--- config.mk ---
export PLATFORM = ihp-sg13g2
export DESIGN_NAME = uart_rx_ctrl
export DESIGN_NICKNAME = d
export VERILOG_FILES = /design/src/rtl/uart_rx_ctrl.sv
export SDC_FILE = /design/constraint.sdc
export NUM_CORES = 1
export LEC_CHECK = 0
export BUFFER_PORTS_ARGS = -buffer_cell sg13g2_buf_2
export CORE_MARGIN = 25
export CORE_UTILIZATION = 45
export DETAILED_ROUTE_END_ITERATION = 10
export GPL_TIMING_DRIVEN = 0
export PLACE_DENSITY_LB_ADDON = 0.25
export SLEW_MARGIN = 0
export SYNTH_ARGS = -nofsm -noshare
export SYNTH_HDL_FRONTEND = slang
export SYNTH_SLANG_ARGS = --single-unit
--- constraint.sdc ---
create_clock -name CLK -period 1.9 [get_ports CLK]
set_input_delay 0.19 -clock CLK [delete_from_list [all_inputs] [get_ports CLK]]
set_output_delay 0.19 -clock CLK [all_outputs]
set_load 0.02 [all_outputs]
--- src/rtl/uart_rx_ctrl.sv ---
// Frame-level control for the UART receiver: start detection, per-bit edge and bit
// counting, checker/sampler enables and word qualification.
module uart_rx_ctrl #(
  parameter int DATA_WIDTH    = 8,
  parameter int PRESCALE_BITS = 5,
  parameter int TX_BITS       = 4
) (
  input  logic                     CLK,
  input  logic                     RST,
  input  logic                     RX_IN,
  input  logic                     PAR_EN,
  input  logic [PRESCALE_BITS-1:0] Prescale,
  input  logic                     strt_glitch,
  input  logic                     par_err,
  input  logic                     stp_err,
  output logic [PRESCALE_BITS-1:0] edge_cnt,
  output logic [TX_BITS-1:0]       bit_cnt,
  output logic                     dat_samp_en,
  output logic                     deser_en,
  output logic                     strt_chk_en,
  output logic                     par_chk_en,
  output logic                     stp_chk_en,
  output logic                     data_valid,
  output logic                     frame_err
);

  localparam logic [2:0] ST_IDLE   = 3'd0;
  localparam logic [2:0] ST_START  = 3'd1;
  localparam logic [2:0] ST_DATA   = 3'd2;
  localparam logic [2:0] ST_PARITY = 3'd3;
  localparam logic [2:0] ST_STOP   = 3'd4;

  localparam logic [TX_BITS-1:0]       LAST_DATA_BIT = TX_BITS'(DATA_WIDTH);
  localparam logic [PRESCALE_BITS-1:0] EDGE_ONE      = PRESCALE_BITS'(1);
  localparam logic [TX_BITS-1:0]       BIT_ONE       = TX_BITS'(1);

  logic [2:0]               state_q, state_d;
  logic [PRESCALE_BITS-1:0] edge_cnt_q, edge_cnt_d;
  logic [PRESCALE_BITS-1:0] prescale_q, prescale_d;
  logic [TX_BITS-1:0]       bit_cnt_q, bit_cnt_d;
  logic                     bit_end_s;
  logic                     frame_ok_s;
  logic                     frame_bad_s;

  // Timing uses the Prescale captured at frame start, never the live input
  assign bit_end_s = (edge_cnt_q == (prescale_q - EDGE_ONE));

  // Next-state decode plus the end-of-frame result pulses
  always_comb begin
    state_d     = state_q;
    frame_ok_s  = 1'b0;
    frame_bad_s = 1'b0;
    case (state_q)
      ST_IDLE: begin
        if (!RX_IN) begin
          state_d = ST_START;
        end else begin
          state_d = ST_IDLE;
        end
      end
      ST_START: begin
        if (bit_end_s) begin
          if (strt_glitch) begin
            state_d = ST_IDLE;
          end else begin
            state_d = ST_DATA;
          end
        end else begin
          state_d = ST_START;
        end
      end
      ST_DATA: begin
        if (bit_end_s && (bit_cnt_q == LAST_DATA_BIT)) begin
          if (PAR_EN) begin
            state_d = ST_PARITY;
          end else begin
            state_d = ST_STOP;
          end
        end else begin
          state_d = ST_DATA;
        end
      end
      ST_PARITY: begin
        if (bit_end_s) begin
          if (par_err) begin
            state_d     = ST_IDLE;
            frame_bad_s = 1'b1;
          end else begin
            state_d = ST_STOP;
          end
        end else begin
          state_d = ST_PARITY;
        end
      end
      ST_STOP: begin
        if (bit_end_s) begin
          state_d = ST_IDLE;
          if (stp_err) begin
            frame_bad_s = 1'b1;
          end else begin
            frame_ok_s = 1'b1;
          end
        end else begin
          state_d = ST_STOP;
        end
      end
      default: begin
        state_d = ST_IDLE;
      end
    endcase
  end

  // Edge/bit counters; cleared whenever the frame is idle or just ending
  always_comb begin
    edge_cnt_d = edge_cnt_q;
    bit_cnt_d  = bit_cnt_q;
    if ((state_q == ST_IDLE) || (state_d == ST_IDLE)) begin
      edge_cnt_d = {PRESCALE_BITS{1'b0}};
      bit_cnt_d  = {TX_BITS{1'b0}};
    end else if (bit_end_s) begin
      edge_cnt_d = {PRESCALE_BITS{1'b0}};
      bit_cnt_d  = bit_cnt_q + BIT_ONE;
    end else begin
      edge_cnt_d = edge_cnt_q + EDGE_ONE;
      bit_cnt_d  = bit_cnt_q;
    end
  end

  // Capture Prescale only on the start edge
  always_comb begin
    if ((state_q == ST_IDLE) && !RX_IN) begin
      prescale_d = Prescale;
    end else begin
      prescale_d = prescale_q;
    end
  end

  // State and counter registers
  always_ff @(posedge CLK or negedge RST) begin
    if (!RST) begin
      state_q    <= ST_IDLE;
      edge_cnt_q <= {PRESCALE_BITS{1'b0}};
      bit_cnt_q  <= {TX_BITS{1'b0}};
      prescale_q <= {PRESCALE_BITS{1'b0}};
    end else begin
      state_q    <= state_d;
      edge_cnt_q <= edge_cnt_d;
      bit_cnt_q  <= bit_cnt_d;
      prescale_q <= prescale_d;
    end
  end

  // Moore enables decoded straight from the state register
  always_comb begin
    dat_samp_en = 1'b1;
    deser_en    = 1'b0;
    strt_chk_en = 1'b0;
    par_chk_en  = 1'b0;
    stp_chk_en  = 1'b0;
    case (state_q)
      ST_IDLE:   dat_samp_en = 1'b0;
      ST_START:  strt_chk_en = 1'b1;
      ST_DATA:   deser_en    = 1'b1;
      ST_PARITY: par_chk_en  = 1'b1;
      ST_STOP:   stp_chk_en  = 1'b1;
      default:   dat_samp_en = 1'b0;
    endcase
  end

  assign edge_cnt   = edge_cnt_q;
  assign bit_cnt    = bit_cnt_q;
  // Mealy pulses fire in the final bit cycle so the word is still held downstream
  assign data_valid = frame_ok_s;
  assign frame_err  = frame_bad_s;

endmodule

Word level (Yosys, flattened, before mapping)
Index checks and enable logic that the tools add are counted.
{ "classes": {"n_eq_ne": 6, "addsub": 3, "reduce_logical": 8, "mux": 26} }
{ "ops": {"columns": ["cell", "count"], "rows": [
  ["$mux 3", 6],
  ["$pmux 3 s5", 1],
  ["$mux 1", 13],
  ["$mux 5", 2],
  ["$mux 4", 2],
  ["$eq 3x2->1 const B", 2],
  ["$logic_not 3->1", 2],
  ["$add 5x1->5 const B", 1],
  ["$eq 5x5->1", 1],
  ["$sub 5x1->5 const B", 1],
  ["$add 4x1->4 const B", 1],
  ["$eq 4x4->1 const B", 1],
  ["$reduce_or 4->1", 1],
  ["$eq 3x1->1 const B", 1],
  ["$eq 3x3->1 const B", 1],
  ["$logic_and 1x1->1", 2],
  ["$mux 2", 1],
  ["$pmux 1 s2", 1],
  ["$reduce_bool 2->1", 1],
  ["$logic_not 1->1", 1],
  ["$logic_or 1x1->1", 1]
]} }
{ "word_totals": {"regBits": 17} }

Depth between registers and ports, before layout
Gate-level depths: netlist of run 1.
{ "depth": {"word_depth": 8, "ltp_mapped": 7, "depth_no_buf": 6} }

Worst setup path before layout of run 1
Ideal clock, no wire load.
{ "synth_path": {"path_type": "register -> output", "start": "register edge_cnt_q[4], in the netlist edge_cnt[4]", "end": "output port data_valid", "t_arrival_ns": 0.994, "n_path_buf": 0, "t_required_ns": 1.710, "path_slack_ns": 0.716, "path_stages_with_launch": 6, "cell_sequence": "dfrbpq_1 > xor2_1 > nor3_1 > a21o_1 > nand2_2 > nor3_1"} }
{ "synth_via": {"elab_chain_cells": 3} }
{ "synth_lines": {"columns": ["item", "line_no", "source"], "rows": [
  ["from (decl)", "38", "logic [PRESCALE_BITS-1:0] edge_cnt_q, edge_cnt_d;"],
  ["from (signal assigned)", "142", "edge_cnt_q <= {PRESCALE_BITS{1'b0}};"],
  ["from (signal assigned)", "147", "edge_cnt_q <= edge_cnt_d;"],
  ["$eq 5x5->1", "46", "assign bit_end_s = (edge_cnt_q == (prescale_q - EDGE_ONE));"],
  ["$mux 1", "96", "if (bit_end_s) begin"],
  ["$mux 1", "53", "case (state_q)"],
  ["to (decl)", "23", "output logic data_valid,"]
]} }
No other way between the ends.

Final worst setup path of run 1
Ends and elaborated chain as after synthesis.

==> impl_metrics.env, run 1 <==
export IMPL_status="finished clean"
export IMPL_ys_ff_latch=17
export IMPL_r2r_cells=8
export IMPL_dr_pass1_iters=4
export IMPL_finalNonFillerCells=155
export IMPL_worstSetupPathType="reg2out"
export IMPL_cts_buffer_depth=2
export IMPL_cts_setup_buffers=0
export IMPL_gp_congestion=0.4987
export IMPL_setup_total_negative_slack_ps=0
export IMPL_syn_nets=128
export IMPL_drtAntennaViolNets=0
export IMPL_start_util_pct=47.95
export IMPL_p_per_area_nw_per_um2=655.9
export IMPL_min_from="Prescale[3]"
export IMPL_synth_area_mux_share_pct=5.075
export IMPL_post_cts_hold_buffer_count=0
export IMPL_path_common_cell="nor3_1"
export IMPL_arrival_ps=1250
export IMPL_skew_ps=3.367
export IMPL_r2r_end="bit_cnt[0]$_DFFE_PN0P_"
export IMPL_drtIter0Drc=25
export IMPL_dr_total_vias=907
export IMPL_cts_root_buf="buf_2"
export IMPL_grt_pass1_vias=912
export IMPL_dieArea_um2=12920
export IMPL_min_period_over_period_pct=75.91
export IMPL_hold_path_depth=3
export IMPL_power_frac_comb_pct=38.1
export IMPL_cp_start_kind="flop"
export IMPL_peakVddDrop_v=0.003860
export IMPL_cts_resized_gates=0
export IMPL_ys_types=24
export IMPL_power_switching_share_pct=33.39
export IMPL_syn_inst=116
export IMPL_min_to="prescale_q[3]$_DFFE_PN0P_"
export IMPL_syn2layout_area_growth_pct=18.41
export IMPL_drive_gt1_share_pct=25.81
export IMPL_cts_buffers=5
export IMPL_final_cell_mix="32 x buf_2, 17 x dfrbpq_1, 15 x nor2_1"
export IMPL_clk_latency_ps=190
export IMPL_synth_xor_area_share_pct=6.369
export IMPL_grt_use_total_pct=4.218
export IMPL_slowest_stage="dfrbpq_1"
export IMPL_vias_per_cell=5.852
export IMPL_die_y_um=113.7
export IMPL_worstMarginPinSlew_ps=366.3
export IMPL_hp_class="in2reg"
export IMPL_hpwl_um=2989
export IMPL_drv_fanout=0
export IMPL_grt_pass1_wl_um=5731
export IMPL_pwr_share_seq_pct=52.0
export IMPL_internal_power_uw=943.3
export IMPL_rsz0062_at_grt="false"
export IMPL_wl_metal2_um=2138
export IMPL_clkPwrFrac_pct=9.9
export IMPL_setup_ws_ps=457.7
export IMPL_avgSynthCellArea_um2=15.72
export IMPL_timing_hold_ws_ps=155.4
export IMPL_synth_compound_area_share_pct=13.03
export IMPL_crit_buf_inv=1
export IMPL_numPlacedInstances=147
export IMPL_clock_sinks=17
export IMPL_required_ps=1710
export IMPL_p_total_uw=1416
export IMPL_yosys_area_share_simple_pct=25.28
export IMPL_maxSlewViolCount=0
export IMPL_htree_levels=2
export IMPL_end_kind="output pin"
export IMPL_min_period_ps=1442
export IMPL_path_clk_slew_ps=60
export IMPL_max_freq_mhz=693.4
export IMPL_p_leak_uw=0.1132
export IMPL_antennaDiodeCount=0
export IMPL_wl_metal4_um=57
export IMPL_crit_path_max_incr_delay_ps=220
export IMPL_wl_metal3_um=1407
export IMPL_rrSetupSlack_ps=580
export IMPL_place_worst_setup_slack_ps=593.0
export IMPL_mostFrequentLayoutCell="buf_2"
export IMPL_synth_comb_area_leader="simple AND/OR/NAND/NOR gates"
export IMPL_core_um2=3803
export IMPL_antenna_found_initial=0
export IMPL_cp_cell_sequence="xor2_1, nor3_1, a21o_1, nand2_2, nor3_1, buf_2"
export IMPL_yosysSeqAreaShare_pct=45.67
export IMPL_n_tap_cell=0
export IMPL_rows=16
export IMPL_grt_max_degree=9
export IMPL_maxSlewHeadroom_pct=85.39
export IMPL_cts_tree="built"
export IMPL_ys_warn_count=1
export IMPL_drt_total_wl_um=3602
export IMPL_wl_per_cell_um=23.24
export IMPL_gr_total_overflow=0
export IMPL_r2r_start="prescale_q[1]$_DFFE_PN0P_"
export IMPL_cap_violations=0
export IMPL_synth_area_um2=1823
export IMPL_critPathTopFamily="simple AND/OR/NAND/NOR gates"
export IMPL_port_buffers=27
export IMPL_die_x_um=113.7
export IMPL_drcViolationCount=0
export IMPL_switching_power_uw=472.8
export IMPL_hold_viol=0
export IMPL_path_max_fanout=7
export IMPL_nets=166
export IMPL_setup_viol=0
export IMPL_io_pins=28
[state kept, by name, summed over array words and instances, names as in the netlist]
name and cells:
bit_cnt 4, edge_cnt 5, prescale_q 5, state_q 3
[worst register-to-register path, stage by stage (launching register included)]
cell,delay [ps]
dfrbpq_1,240
nor3_2,160
mux2_1,200
a22oi_1,130
o21ai_1,100
buf_4,90
buf_1,140
nor2_2,70
a21o_1,70
[synthesized netlist by cell type, drive strengths merged]
cell type,n,area share [%]
nand3,5,2.5
nor2b,5,2.5
a21o,4,2.8
a22oi,3,1.8
o21ai,9,4.5
and2,4,2.0
mux2,5,5.1
nand2b,2,1.0
and3,1,0.70
a21oi,8,4.0
dfrbpq,17,46
nor2,16,6.6
nand2,6,2.6
nor3,7,3.9
xor2,4,3.2
inv,10,3.0
nor4,4,3.6
buf,2,1.6
xnor2,4,3.2
[stage by stage]
| step | area (um2) | util, % |
|---|---|---|
| after floorplan | 1823 | - |
| after CTS | 2159 | 56.77 |
| after detailed placement | 2097 | 55.15 |
| after global placement | 2068 | 54.39 |
| final | 2159 | 56.77 |
| after global routing | 2159 | 56.77 |
[cell families (layout without fill, tap and decap cells)]
kind of cell	after synthesis	after routing
flip-flops	17	17
AO/OA/AOI/OAI	24	24
multiplexers	5	5
buffers and inverters	12	51
AND/OR/NAND/NOR	50	50
XOR/XNOR	8	8
[layout make-up]
cell class,count,area (um2)
multi-input cells,87,907.2
clock buffers,5,45.36
repair buffers,31,274.0
clock inverters,3,16.33
fillers,212,1644
flip-flops and latches,17,832.8
plain buffers,2,29.03
inverters,10,54.43
[routing by layer]
| layer | share of wire [%] | track usage, % | vias to the layer above |
|---|---|---|---|
| Metal2 | 59 | 11.68 | 407 |
| Metal5 | 0 | 0 | - |
| Metal3 | 39 | 5.906 | 16 |
| Metal1 | - | - | 484 |
| Metal4 | 1.6 | 0 | 0 |
[power by group through the flow]
stage	Sequential [uW]	Clock, uW	Combinational, uW
final	737	140	540
after global routing	749	161	606
after CTS	737	143	546
after detailed placement	745	0	543
after global placement	740	0	519
after floorplan	743	0	376
[worst max-delay path by stage]
| stage | endpoint | start | depth (start not counted) |
|---|---|---|---|
| CTS | data_valid | edge_cnt[4]$_DFF_PN0_ | 6 |
| global route | data_valid | edge_cnt[0]$_DFF_PN0_ | 6 |
| detailed placement | bit_cnt[0]$_DFFE_PN0P_ | prescale_q[1]$_DFFE_PN0P_ | 8 |
| floorplan | data_valid | edge_cnt[4]$_DFF_PN0_ | 5 |
| finish | data_valid | edge_cnt[4]$_DFF_PN0_ | 6 |
| global placement | data_valid | edge_cnt[4]$_DFF_PN0_ | 6 |
No activity file was read; power rests on OpenSTA's default activity.
==> run 2: changes to the inputs <==
Clock period 1.9 ns to 1.35 ns, I/O delays scaled along.
==> run 2 against run 1 <==
  * Setup slack worse by 410 ps
  * Combinational power is 55% higher
  * Clock skew increased by 1.4 ps
  * Cell area grew 5.0%
  * Critical path depth is 1 higher
  * Non-clock buffer count grew 7
  * Critical path type unchanged
  * Largest cell class unchanged
==> impl_metrics.env, run 2 (synthesis results as in run 1) <==
export IMPL_status="finished clean"
export IMPL_rows=16
export IMPL_port_buffers=27
export IMPL_skew_ps=4.778
export IMPL_vias_per_cell=5.932
export IMPL_cp_cell_sequence="nor3_2, mux2_1, a21o_1, nand2_2, buf_2, nor2_2, buf_8"
export IMPL_gr_total_overflow=0
export IMPL_finalNonFillerCells=162
export IMPL_path_max_fanout=7
export IMPL_hp_class="in2reg"
export IMPL_drive_gt1_share_pct=33.33
export IMPL_p_total_uw=2086
export IMPL_die_x_um=113.7
export IMPL_drtIter0Drc=45
export IMPL_drtAntennaViolNets=0
export IMPL_hpwl_um=2989
export IMPL_fin_util_pct=59.64
export IMPL_cts_root_buf="buf_2"
export IMPL_path_clk_slew_ps=50
export IMPL_p_leak_uw=0.1073
export IMPL_syn2layout_area_growth_pct=24.38
export IMPL_cp_start_kind="flop"
export IMPL_max_freq_mhz=769.5
export IMPL_worstMarginPinSlew_ps=371.0
export IMPL_drcViolationCount=0
export IMPL_antennaDiodeCount=0
export IMPL_peakVddDrop_v=0.006239
export IMPL_clock_sinks=17
export IMPL_setup_ws_ps=50.44
export IMPL_arrival_ps=1160
export IMPL_worstSetupPathType="reg2out"
export IMPL_grt_pass1_vias=921
export IMPL_numPlacedInstances=147
export IMPL_grt_max_degree=9
export IMPL_required_ps=1220
export IMPL_n_tap_cell=0
export IMPL_maxSlewHeadroom_pct=85.20
export IMPL_setup_viol=0
export IMPL_nets=173
export IMPL_min_period_ps=1300
export IMPL_mostFrequentLayoutCell="buf_2"
export IMPL_final_cell_mix="33 x buf_2, 14 x nor2_1, 13 x inv_1"
export IMPL_start_util_pct=47.95
export IMPL_io_pins=28
export IMPL_dieArea_um2=12920
export IMPL_grt_use_total_pct=4.258
export IMPL_cts_tree="built"
export IMPL_min_period_over_period_pct=96.26
export IMPL_crit_path_max_incr_delay_ps=220
export IMPL_dr_pass1_iters=4
export IMPL_rsz0062_at_grt="true"
export IMPL_post_cts_hold_buffer_count=0
export IMPL_grt_pass1_wl_um=5803
export IMPL_drv_fanout=0
export IMPL_p_per_area_nw_per_um2=919.8
export IMPL_cap_violations=0
export IMPL_slowest_stage="dfrbpq_2"
export IMPL_antenna_found_initial=0
export IMPL_hold_viol=0
export IMPL_end_kind="output pin"
export IMPL_setup_total_negative_slack_ps=0
export IMPL_cts_buffers=5
export IMPL_core_um2=3803
export IMPL_gp_congestion=0.4987
export IMPL_htree_levels=2
export IMPL_die_y_um=113.7
export IMPL_clk_latency_ps=190
export IMPL_cts_buffer_depth=2
export IMPL_dr_total_vias=961
export IMPL_place_worst_setup_slack_ps=42.99
export IMPL_wl_per_cell_um=23.36
export IMPL_maxSlewViolCount=0
export IMPL_drt_total_wl_um=3785
-- run 2: cell count changes in the layout (fill, tap and decap cells not counted), sizes merged --
cell  delta
buf      +7
-- run 2: critical path, delay by kind of cell, from the launching register on --
kind            cells  cell delay (ps)
compound gates      1              120
buf+inv             2              180
flops               1              220
mux                 1              150
simple gates        3              290
-- run 2: per-stage QoR --
stage,area (um2),hold WS (ps)
5_1_grt,2268,86.40
3_5_place_dp,2097,300.4
3_3_place_gp,2068,298.0
6_report,2268,100.5
4_1_cts,2197,92.82
2_1_floorplan,1823,230.6
-- run 2: metal layers --
layer   global-route usage [%]  wire length (um)  up-vias
Metal1                       -                 -      498
Metal2                   11.79              2197      440
Metal3                   5.963              1485       23
Metal4                       0               102        0
Metal5                       0                 0        -
-- run 2: what timing repair did --
action                                  CTS  global route
setup buffers                             3             4
endpoints found under the setup margin    1             6
resized for setup                         5            10
pin swaps                                 3             5
-- run 2: final timing paths --
| kind | startpoint | endpoint | slack, ps | cells past startpoint |
|---|---|---|---|---|
| max | prescale_q[1]$_DFFE_PN0P_ | frame_err | 50 | 7 |
| min | Prescale[3] | prescale_q[3]$_DFFE_PN0P_ | 100 | 3 |
| max reg2reg | edge_cnt[4]$_DFF_PN0_ | bit_cnt[0]$_DFFE_PN0P_ | 80 | 9 |
| min reg2reg | edge_cnt[0]$_DFF_PN0_ | edge_cnt[0]$_DFF_PN0_ | 320 | 1 |
| max in group asynchronous | RST | prescale_q[1]$_DFFE_PN0P_ | 660 | 3 |
| min in group asynchronous | RST | state_q[1]$_DFF_PN0_ | 140 | 1 |
-- run 2: where the power goes --
group	internal [uW]	switching, uW
Combinational	391	447
Sequential	916	136
Clock	80.2	117
-- run 2: layout make-up --
cell class              instances  area (um2)
plain buffers                   2       29.03
clock buffers                   5       45.36
clock inverters                 3       16.33
fillers                       210        1535
inverters                      10       54.43
multi-input cells              87       936.2
flip-flops and latches         17       843.7
repair buffers                 38       342.9
==> run 3: changes to the inputs <==
Settings changed: RECOVER_POWER from default to 50.
==> run 3 against run 2 <==
  * Sequential share of layout area increased by 0.089 points
  * Global-route usage is the same
  * Clock-buffer cell count unchanged
  * Cell count did not move
  * Sequential power hardly changed
  * Cell area down 0.24%
  * Total power down 0.12%
  * Critical path type unchanged
  * Largest cell class unchanged
==> impl_metrics.env, run 3 (synthesis results as in run 1) <==
export IMPL_cap_violations=0
export IMPL_power_switching_share_pct=33.55
export IMPL_setup_total_negative_slack_ps=0
export IMPL_cp_start_kind="flop"
export IMPL_post_cts_hold_buffer_count=0
export IMPL_worstSetupPathType="reg2out"
export IMPL_nets=173
export IMPL_drive_gt1_share_pct=31.48
export IMPL_drtAntennaViolNets=0
export IMPL_dieArea_um2=12920
export IMPL_hpwl_um=2989
export IMPL_antennaDiodeCount=0
export IMPL_skew_ps=4.778
export IMPL_rsz0062_at_grt="true"
export IMPL_drt_total_wl_um=3779
export IMPL_drtIter0Drc=41
export IMPL_port_buffers=27
export IMPL_power_frac_comb_pct=40.1
export IMPL_clkPwrFrac_pct=9.5
export IMPL_n_tap_cell=0
export IMPL_dr_pass1_iters=4
export IMPL_min_period_ps=1300
export IMPL_min_period_over_period_pct=96.26
export IMPL_hp_class="in2reg"
export IMPL_grt_use_total_pct=4.258
export IMPL_p_leak_uw=0.1075
export IMPL_arrival_ps=1160
export IMPL_max_freq_mhz=769.5
export IMPL_internal_power_uw=1384
export IMPL_cts_root_buf="buf_2"
export IMPL_start_util_pct=47.95
export IMPL_drv_fanout=0
export IMPL_rows=16
export IMPL_final_cell_mix="30 x buf_2, 14 x nor2_1, 13 x inv_1"
export IMPL_peakVddDrop_v=0.006239
export IMPL_p_per_area_nw_per_um2=920.9
export IMPL_switching_power_uw=699.1
export IMPL_die_x_um=113.7
export IMPL_drcViolationCount=0
export IMPL_gp_congestion=0.4987
export IMPL_clock_sinks=17
export IMPL_cts_buffer_depth=2
export IMPL_fill_cells=211
export IMPL_syn2layout_area_growth_pct=24.08
export IMPL_maxSlewViolCount=0
export IMPL_timing_hold_ws_ps=100.5
export IMPL_end_kind="output pin"
export IMPL_vias_per_cell=5.944
export IMPL_die_y_um=113.7
export IMPL_status="finished clean"
export IMPL_mostFrequentLayoutCell="buf_2"
export IMPL_core_um2=3803
export IMPL_io_pins=28
export IMPL_cts_tree="built"
export IMPL_path_clk_slew_ps=50
export IMPL_gr_total_overflow=0
export IMPL_grt_max_degree=9
export IMPL_p_total_uw=2084
export IMPL_antenna_found_initial=0
export IMPL_wl_per_cell_um=23.33
export IMPL_grt_pass1_vias=921
export IMPL_dr_total_vias=963
export IMPL_htree_levels=2
export IMPL_pwr_share_seq_pct=50.4
export IMPL_required_ps=1220
export IMPL_setup_viol=0
export IMPL_grt_pass1_wl_um=5803
export IMPL_clk_latency_ps=190
export IMPL_worstMarginPinSlew_ps=371.0
export IMPL_path_max_fanout=7
export IMPL_maxSlewHeadroom_pct=85.20
export IMPL_hold_viol=0
export IMPL_cts_buffers=5
[run 3: metrics by stage]
stage / setup slack (ps) / instance area (um2) / cells / utilization (%)
3_3_place_gp: 215.7 / 2068 / 143 / 54.39
6_report: 50.48 / 2263 / 162 / 59.49
2_1_floorplan: 221.2 / 1823 / 116 / -
3_5_place_dp: 42.99 / 2097 / 147 / 55.15
4_1_cts: 31.69 / 2197 / 158 / 57.78
5_1_grt: -39.32 / 2263 / 162 / 59.49
[run 3: final timing paths]
path                                                start                   endpoint  slack (ps)  cells after the start
max in group asynchronous                             RST  prescale_q[1]$_DFFE_PN0P_         620                      3
min in group asynchronous                             RST       state_q[1]$_DFF_PN0_         170                      1
worst min-delay path                          Prescale[3]  prescale_q[3]$_DFFE_PN0P_         100                      3
worst min register to register      edge_cnt[0]$_DFF_PN0_      edge_cnt[0]$_DFF_PN0_         320                      1
worst max-delay path            prescale_q[1]$_DFFE_PN0P_                  frame_err          50                      7
worst max register to register      edge_cnt[4]$_DFF_PN0_     bit_cnt[0]$_DFFE_PN0P_          80                      9
[run 3: final cells by class]
| cell class | count | area [um2] | area share, % |
|---|---|---|---|
| Timing Repair Buffer | 38 | 337.5 | 14.92 |
| Multi-Input combinational cell | 87 | 936.2 | 41.38 |
| Buffer | 2 | 29.03 | 1.283 |
| Sequential cell | 17 | 843.7 | 37.29 |
| Clock buffer | 5 | 45.36 | 2.005 |
| Clock inverter | 3 | 16.33 | 0.7217 |
| Inverter | 10 | 54.43 | 2.406 |
[run 3: metal layers]
| layer | vias to the layer above | global-route usage, % | share of wire, % | wire length (um) |
|---|---|---|---|---|
| Metal5 | - | 0 | 0 | 0 |
| Metal4 | 0 | 0 | 2.7 | 102 |
| Metal3 | 23 | 5.963 | 39 | 1483 |
| Metal2 | 442 | 11.79 | 58 | 2193 |
| Metal1 | 498 | - | - | - |
[run 3: critical path, stage by stage, from the launching register on]
cell and delay, ps:
dfrbpq_2 220, nor3_2 150, mux2_1 150, a21o_1 120, nand2_2 80, buf_2 90
nor2_2 60, buf_8 90
[run 3: power by group through the flow]
| stage | combinational (uW) | clock [uW] | sequential (uW) |
|---|---|---|---|
| 6_report | 836 | 197 | 1050 |
| 5_1_grt | 927 | 227 | 1070 |
| 4_1_cts | 798 | 201 | 1040 |
| 3_5_place_dp | 765 | 0 | 1050 |
| 3_3_place_gp | 731 | 0 | 1040 |
| 2_1_floorplan | 529 | 0 | 1050 |
[run 3: timing repair]
action | in CTS | in global routing
gates resized for setup | 5 | 10
setup buffers | 3 | 4
pin swaps | 3 | 5
setup endpoints to repair | 1 | 6
